### src/rtl/cpu_pkg.sv
// Shared definitions for the instruction-controller front end: beat codes,
// flag-update select encodings, memory-opcode range and the flag bundle.
// Optional feature macro used by importers: SINGLE_STEP_EN.
package cpu_pkg;

  localparam int unsigned IW     = 16;
  localparam int unsigned BEAT_W = 3;
  localparam int unsigned OP_W   = 8;
  localparam int unsigned SST_W  = 2;

  typedef enum logic [BEAT_W-1:0] {
    BEAT_FETCH_A = 3'b000,
    BEAT_FETCH_D = 3'b001,
    BEAT_EXEC    = 3'b011,
    BEAT_IDLE    = 3'b100,
    BEAT_MEM_A   = 3'b101,
    BEAT_MEM_D   = 3'b111
  } beat_e;

  localparam beat_e RESET_BEAT = BEAT_IDLE;

  typedef enum logic [SST_W-1:0] {
    SST_LOAD  = 2'b00,
    SST_SET_C = 2'b01,
    SST_CLR_C = 2'b10,
    SST_HOLD  = 2'b11
  } sst_e;

  localparam logic [OP_W-1:0] MEM_OP_LO = 8'h80;
  localparam logic [OP_W-1:0] MEM_OP_HI = 8'h83;

  typedef struct packed {
    logic c;
    logic z;
    logic v;
    logic s;
  } flags_t;

  // True for opcodes that need the two-beat memory phase.
  function automatic logic is_mem_op(input logic [OP_W-1:0] op);
    return (op >= MEM_OP_LO) && (op <= MEM_OP_HI);
  endfunction

endpackage

### src/rtl/cpu_flag_reg.sv
// C/Z/V/S flag register. Updates only when en (execute beat) is high and
// hold is low, according to the controller's flag-update select.
// Ports: clk, reset (sync, active high), hold, en, sst[1:0], alu_flags in;
//        flags out (registered).
module cpu_flag_reg
  import cpu_pkg::*;
(
  input  logic             clk,
  input  logic             reset,
  input  logic             hold,
  input  logic             en,
  input  logic [SST_W-1:0] sst,
  input  flags_t           alu_flags,
  output flags_t           flags
);

  flags_t flags_d;

  // Next-flag decode from sst.
  always_comb begin
    flags_d = flags;
    if (en && !hold) begin
      case (sst_e'(sst))
        SST_LOAD:  flags_d = alu_flags;
        SST_SET_C: flags_d.c = 1'b1;
        SST_CLR_C: flags_d.c = 1'b0;
        default:   flags_d = flags;
      endcase
    end
  end

  // Flag storage.
  always_ff @(posedge clk) begin
    if (reset) flags <= '0;
    else       flags <= flags_d;
  end

endmodule

### src/rtl/cpu_beat_sequencer.sv
// Beat sequencer for the instruction controller: produces the beat code,
// holds the instruction register and the C/Z/V/S flags.
// Ports: clk, reset (sync, active high), hold, mem_data[15:0], sst[1:0],
//        alu_c/z/v/s, step in; timer[2:0], instruction[15:0], c/z/v/s out.
// Optional macro SINGLE_STEP_EN: park in the idle beat after each
// instruction until a step pulse is sampled.
module cpu_beat_sequencer
  import cpu_pkg::*;
(
  input  logic              clk,
  input  logic              reset,
  input  logic              hold,
  input  logic [IW-1:0]     mem_data,
  input  logic [SST_W-1:0]  sst,
  input  logic              alu_c,
  input  logic              alu_z,
  input  logic              alu_v,
  input  logic              alu_s,
  input  logic              step,
  output logic [BEAT_W-1:0] timer,
  output logic [IW-1:0]     instruction,
  output logic              c,
  output logic              z,
  output logic              v,
  output logic              s
);

  beat_e  state_q;
  beat_e  state_d;
  logic   ir_load_c;
  logic   step_go_c;
  beat_e  after_instr_c;
  flags_t flags;

`ifdef SINGLE_STEP_EN
  assign step_go_c     = step;
  assign after_instr_c = BEAT_IDLE;
`else
  logic step_unused;
  assign step_unused   = step;
  assign step_go_c     = 1'b1;
  assign after_instr_c = BEAT_FETCH_A;
`endif

  // Beat state register.
  always_ff @(posedge clk) begin
    if (reset) state_q <= RESET_BEAT;
    else       state_q <= state_d;
  end

  // Next beat; the fetch-data decision looks at the bus, not the old IR.
  always_comb begin
    state_d   = state_q;
    ir_load_c = 1'b0;
    if (!hold) begin
      case (state_q)
        BEAT_IDLE:    state_d = step_go_c ? BEAT_FETCH_A : BEAT_IDLE;
        BEAT_FETCH_A: state_d = BEAT_FETCH_D;
        BEAT_FETCH_D: begin
          ir_load_c = 1'b1;
          state_d   = is_mem_op(mem_data[IW-1:IW-OP_W]) ? BEAT_MEM_A : BEAT_EXEC;
        end
        BEAT_EXEC:    state_d = after_instr_c;
        BEAT_MEM_A:   state_d = BEAT_MEM_D;
        BEAT_MEM_D:   state_d = after_instr_c;
        default:      state_d = BEAT_IDLE;
      endcase
    end
  end

  // Instruction register.
  always_ff @(posedge clk) begin
    if (reset)          instruction <= '0;
    else if (ir_load_c) instruction <= mem_data;
  end

  cpu_flag_reg u_flag_reg (
    .clk       (clk),
    .reset     (reset),
    .hold      (hold),
    .en        (state_q == BEAT_EXEC),
    .sst       (sst),
    .alu_flags ('{c: alu_c, z: alu_z, v: alu_v, s: alu_s}),
    .flags     (flags)
  );

  assign timer = BEAT_W'(state_q);
  assign c     = flags.c;
  assign z     = flags.z;
  assign v     = flags.v;
  assign s     = flags.s;

endmodule

### config.mk
export PLATFORM = asap7
export DESIGN_NAME = cpu_beat_sequencer
export DESIGN_NICKNAME = d
export VERILOG_FILES = /design/src/rtl/cpu_pkg.sv /design/src/rtl/cpu_flag_reg.sv /design/src/rtl/cpu_beat_sequencer.sv
export SDC_FILE = /design/constraint.sdc
export NUM_CORES = 1
export LEC_CHECK = 0
export ABC_AREA = 1
export BUFFER_PORTS_ARGS = -buffer_cell BUFx2_ASAP7_75t_R
export CORE_MARGIN = 3
export CORE_UTILIZATION = 50
export CORNER = TC
export DETAILED_ROUTE_END_ITERATION = 8
export GPL_ROUTABILITY_DRIVEN = 0
export MAX_ROUTING_LAYER = M5
export PLACE_DENSITY = 0.83
export SYNTH_ARGS = -nofsm -noshare
export SYNTH_HDL_FRONTEND = slang
export SYNTH_HIERARCHICAL = 1
export SYNTH_MINIMUM_KEEP_SIZE = 0
export SYNTH_SLANG_ARGS = --single-unit
### constraint.sdc
# times in ps, capacitances in fF
create_clock -name clk -period 290 [get_ports clk]
set_clock_uncertainty 15 [all_clocks]
set_input_delay 0 -clock clk [delete_from_list [all_inputs] [get_ports clk]]
set_output_delay 0 -clock clk [all_outputs]
set_load 2 [all_outputs]
# ---- Word-level counts from Yosys, hierarchy flattened
# Cells that the tools add are included.
dict set report classes {
  n_reduce_logical 9
  muxes 5
  n_lt_le_gt_ge 2
  n_eq_ne 7
}
# op n
set ops {}
lappend ops {{3-bit case mux with 4 select lines} 1}
lappend ops {{3-bit == test (second input constant)} 3}
lappend ops {{8-bit greater-or-equal comparator (second input constant)} 1}
lappend ops {{8-bit less-or-equal comparator (second input constant)} 1}
lappend ops {{2-bit AND reduction} 2}
lappend ops {{3-bit by 1-bit == test with 1-bit output (second input constant)} 1}
lappend ops {{3-bit by 2-bit == test with 1-bit output (second input constant)} 1}
lappend ops {{3-bit logical NOT} 1}
lappend ops {{3-bit 2-to-1 mux} 1}
lappend ops {{1-bit case mux with 3 select lines} 1}
lappend ops {{3-bit nonzero test} 1}
lappend ops {{3-bit OR reduction} 1}
lappend ops {{2-bit by 1-bit == test with 1-bit output (second input constant)} 1}
lappend ops {{2-bit == test (second input constant)} 1}
lappend ops {{1-bit logical AND} 2}
lappend ops {{2-bit logical NOT} 1}
lappend ops {{1-bit 2-to-1 mux} 2}
lappend ops {{1-bit logical NOT} 1}
dict set report word_totals {
  output_inout_bits 23
  word_cells 29
  register_bits 23
  input_bits 26
}

# ---- Logic depth before layout (Yosys ltp)
dict set report depth {
  ltp_word 4
  ltp_mapped 6
  mapped_depth_nobuf 6
}

# ---- Cells and area by module
# Netlist, hierarchy kept.
# mod n_inst cells_per_inst area_per_inst_um2 seq_area_each_um2
set by_module_without_submodules {}
lappend by_module_without_submodules {cpu_beat_sequencer 1 111 13.793 5.540}
lappend by_module_without_submodules {cpu_flag_reg 1 31 3.820 1.166}

# ---- Least setup slack after synthesis
# No wires, ideal clock.
dict set report synth_timing {
  kind {flip-flop to flip-flop}
  from {reg state_q[0], in the netlist timer[0]}
  to {reg u_flag_reg/flags[3] (netlist name)}
  path_stages_with_launch 7
  setup_ps 6.2
  n_path_buf 0
  required_time_ps 268.8
  period_less_slack_ps 227.2
  arrival_ps 206.1
  setup_slack_ps 62.8
  cell_sequence {DFFHQNx1 INVx1 AND3x1 INVx3 NOR2x2 AND3x2 NOR2x2}
}
dict set report synth_via {
  elab_chain_cells 3
}
# item line_no
set synth_lines {}
lappend synth_lines {{start, declared} cpu_beat_sequencer.sv:28} ;# beat_e state_q;
lappend synth_lines {{start signal, assigned} cpu_beat_sequencer.sv:48} ;# else state_q <= state_d;
lappend synth_lines {{3-bit by 2-bit == test with 1-bit output} cpu_beat_sequencer.sv:81} ;# .en (state_q == BEAT_EXEC),
lappend synth_lines {{1-bit logical AND} cpu_flag_reg.sv:22} ;# if (en && !hold) begin
lappend synth_lines {{2-bit AND reduction (no line)} --}
# No other way between the ends.
# A chain may end at the register's enable or synchronous reset.

# ---- Worst setup path after layout
dict set report layout_timing {
  from {reg state_q[0], in the netlist timer[0]}
  to {reg u_flag_reg/flags[1] (netlist name)}
}
dict set report layout_via {
  elab_chain_cells 3
}
# item line_no
set layout_lines {}
lappend layout_lines {{3-bit by 2-bit == test with 1-bit output} cpu_beat_sequencer.sv:81}
lappend layout_lines {{1-bit logical AND} cpu_flag_reg.sv:22}
lappend layout_lines {{2-bit AND reduction (no line)} --}
# No other way between the ends.

==> summary.md <==
| Metric | Value |
|---|---|
| Synthesized instance count | `142` |
| Leakage | `28.1 nW` |
| Total power | `0.178 mW` |
| Synthesized area | `17.6 sq um` |
| Critical Path End Type | `flip-flop` |
| Synth Register Bits | `23` |
| CP Cell Sequence | `INVx1 > AND3x1 > INVx3 > NOR2x2 > NAND3x1 > BUFx2 > AOI21x1 > BUFx2` |
| ANT cells | `0` |
| Crit path DAT | `303 ps` |
| Clk pin slew, worst setup/hold paths | `40 ps` |
| R2R Path Start | `timer[0]` |
| Status | `finished clean` |
| Async SR Flop Fraction | `0%` |
| Post-synthesis simple-gate area fraction | `23.5%` |
| GRT overflow | `0` |
| Vias/cell | `5.47` |
| Minimum clock period | `280 ps` |
| Place WS | `59.1 ps` |
| Hold_sp | `hold` |
| All-Layer GR Usage | `6.46%` |
| Starting density of the core | `52.8%` |
| Final wirelength | `569 um` |
| First-pass GRT wire length | `894 um` |
| Most frequent cell after synthesis | `INVx1` |
| Initial detailed-routing violation count | `33` |
| RSZ-0062 raised after global routing | `false` |
| Drt drc | `0` |
| Delay-heaviest family, CP | `buffers and inverters` |
| Deepest clock path buffer count | `2` |
| Via count | `1729` |
| Crit Path Max Fanout | `4` |
| Routed Antenna Nets | `0` |
| Pwr dens | `6290 mW/mm^2` |
| Hold Path Class | `in -> reg` |
| YS warnings | `33` |
| Slew @ Worst Pin | `142 ps` |
| Most used flip-flop cell after synthesis | `DFFHQNx1` |
| XOR/XNOR share of the synthesized area | `0%` |
| Layout area overhead | `60.5%` |
| CP startpoint kind | `flip-flop` |
| Slowest CP cell | `DFFHQNx1` |
| CTS Root Cell | `BUFx2` |
| Tcrit/Tclk final | `96.6%` |
| Most used cell, CP | `BUFx2` |
| Fin worst setup slack | `9.83 ps` |
| IO buf count | `47` |
| CTS Sinks | `23` |
| Max Slew Vio Count | `0` |
| Largest family of logic cells by synthesized area | `compound AO/OA/AOI/OAI gates` |
| H-tree depth | `1` |
| Avg Inst Size Synth | `0.124 sq um` |
| Crit path launch | `timer[0]` |
| Syn nets | `168` |
| Post-synth top area cell | `DFFHQNx1` |
| # resized after CTS | `0` |
| DP HPWL | `356 um` |
| I/O pins | `49` |
| CORE AREA | `33.4 sq um` |
| Slew HR | `55.7%` |
| Critical path class | `reg -> reg` |
| Final Hold Viols | `0` |
| Max VDD drop | `4.93 mV` |
| Post-synth top area share | `38.1%` |
| Sequential area share after synthesis | `38.1%` |
| Post-synthesis compound-gate area fraction | `26.7%` |
| Vias in the first global route | `1795` |
| Unique cell type count in the Yosys netlist | `21` |
| Post-CTS Setup Bufs | `0` |
| Post-CTS Hold Buffers | `86` |
| Die Ht | `11.9 um` |
| Full die area | `142 sq um` |
| Synth top cells by count | `INVx1, DFFHQNx1, AOI21x1` |
| Buf/Inv on CP | `4` |
| Total negative slack | `0 ps` |
| Nets | `301` |
| Proportion of layout cells with a drive suffix above 1 | `54.7%` |
| CTS tree | `built` |
| Synth area leaders | `DFFHQNx1, AOI21x1, NAND2x1, AO21x1, INVx1` |
| Crit-path max cell delay | `74 ps` |
| CTS Buf Count | `3` |
| Avg WL per Cell | `1.80 um` |
| Row Count | `21` |
| Largest net degree at the start of global routing | `24` |
| Final setup violation count | `0` |
| Chip width | `11.9 um` |
| Max-cap violation count | `0` |
| Clk Latency, worst-skew pair | `48 ps` |
| CP Data Required Time | `313 ps` |
| Adder-cell share of the synthesized area | `0%` |
| Fmax | `3570 MHz` |
| Detailed Routing Iterations Pass 1 | `2` |
-- worst min-delay path, cell delays in order --
cell and delay [ps]:
BUFx2 13, BUFx2 28, INVx1 11, AND3x1 18, INVx1 11, OAI21x1 9
-- cells by family (layout without fill, tap and decap cells) --
| logic type | Yosys count | after routing |
|---|---|---|
| buffers and inverters | 37 | 169 |
| AOI/OAI and AO/OA | 43 | 43 |
| DFF | 23 | 23 |
| and+or+nand+nor | 39 | 39 |
-- per-layer routing --
layer / global-route usage, % / part of all wire (%) / wire (um)
M2: 8.49 / 32 / 182
M3: 11.1 / 51 / 291
M4: 2.48 / 10 / 59
M5: 1.88 / 6.2 / 35
M6: - / 0 / 0
M7: - / 0 / 0
-- final timing paths --
| check | endpoint | slack (ps) | cells past startpoint |
|---|---|---|---|
| max reg2reg | u_flag_reg/flags[1] | 10 | 8 |
| max | u_flag_reg/flags[1] | 10 | 8 |
| min | timer[2] | 7 | 6 |
| min reg2reg | timer[2] | 66 | 2 |
-- per-stage QoR --
stage               utilization (%)  cells  cell area (sq um)  hold slack, ps
global placement               65.1    226               21.7            12.9
global route                   84.7    316               28.3            9.99
CTS                            84.7    316               28.3            5.43
floorplan                         -    142               17.6           -20.3
finish                         84.7    316               28.3            7.50
detailed placement             65.1    226               21.7            13.3
-- power breakdown --
part	internal [mW]	switching, mW
registers	0.0953	0.00158
logic	0.0186	0.0198
clock network	0.0141	0.0284
total	0.128	0.0498
-- placed cells by master (no fill, tap or decap), drive strengths merged --
cell type / instances
AND2: 2
AND3: 3
AO21: 15
AOI21: 19
AOI211: 1
AOI221: 1
BUF: 137
DFFHQN: 23
INV: 32
NAND2: 18
NAND3: 4
NOR2: 11
NOR3: 1
OA21: 1
OAI21: 6
-- flip-flops by register name, summed over array words and instances, names as in the netlist --
| register | flops |
|---|---|
| instruction | 16 |
| u_flag_reg/flags | 4 |
| timer | 3 |
-- layout make-up --
class | count | area, sq um
clock buffer | 4 | 0.292
fill | 149 | 5.10
inverter | 32 | 1.50
multi-input combinational | 82 | 8.85
sequential | 23 | 6.71
tap | 42 | 1.22
timing repair buffer | 133 | 9.70
Power figures use the tool's default switching activity.
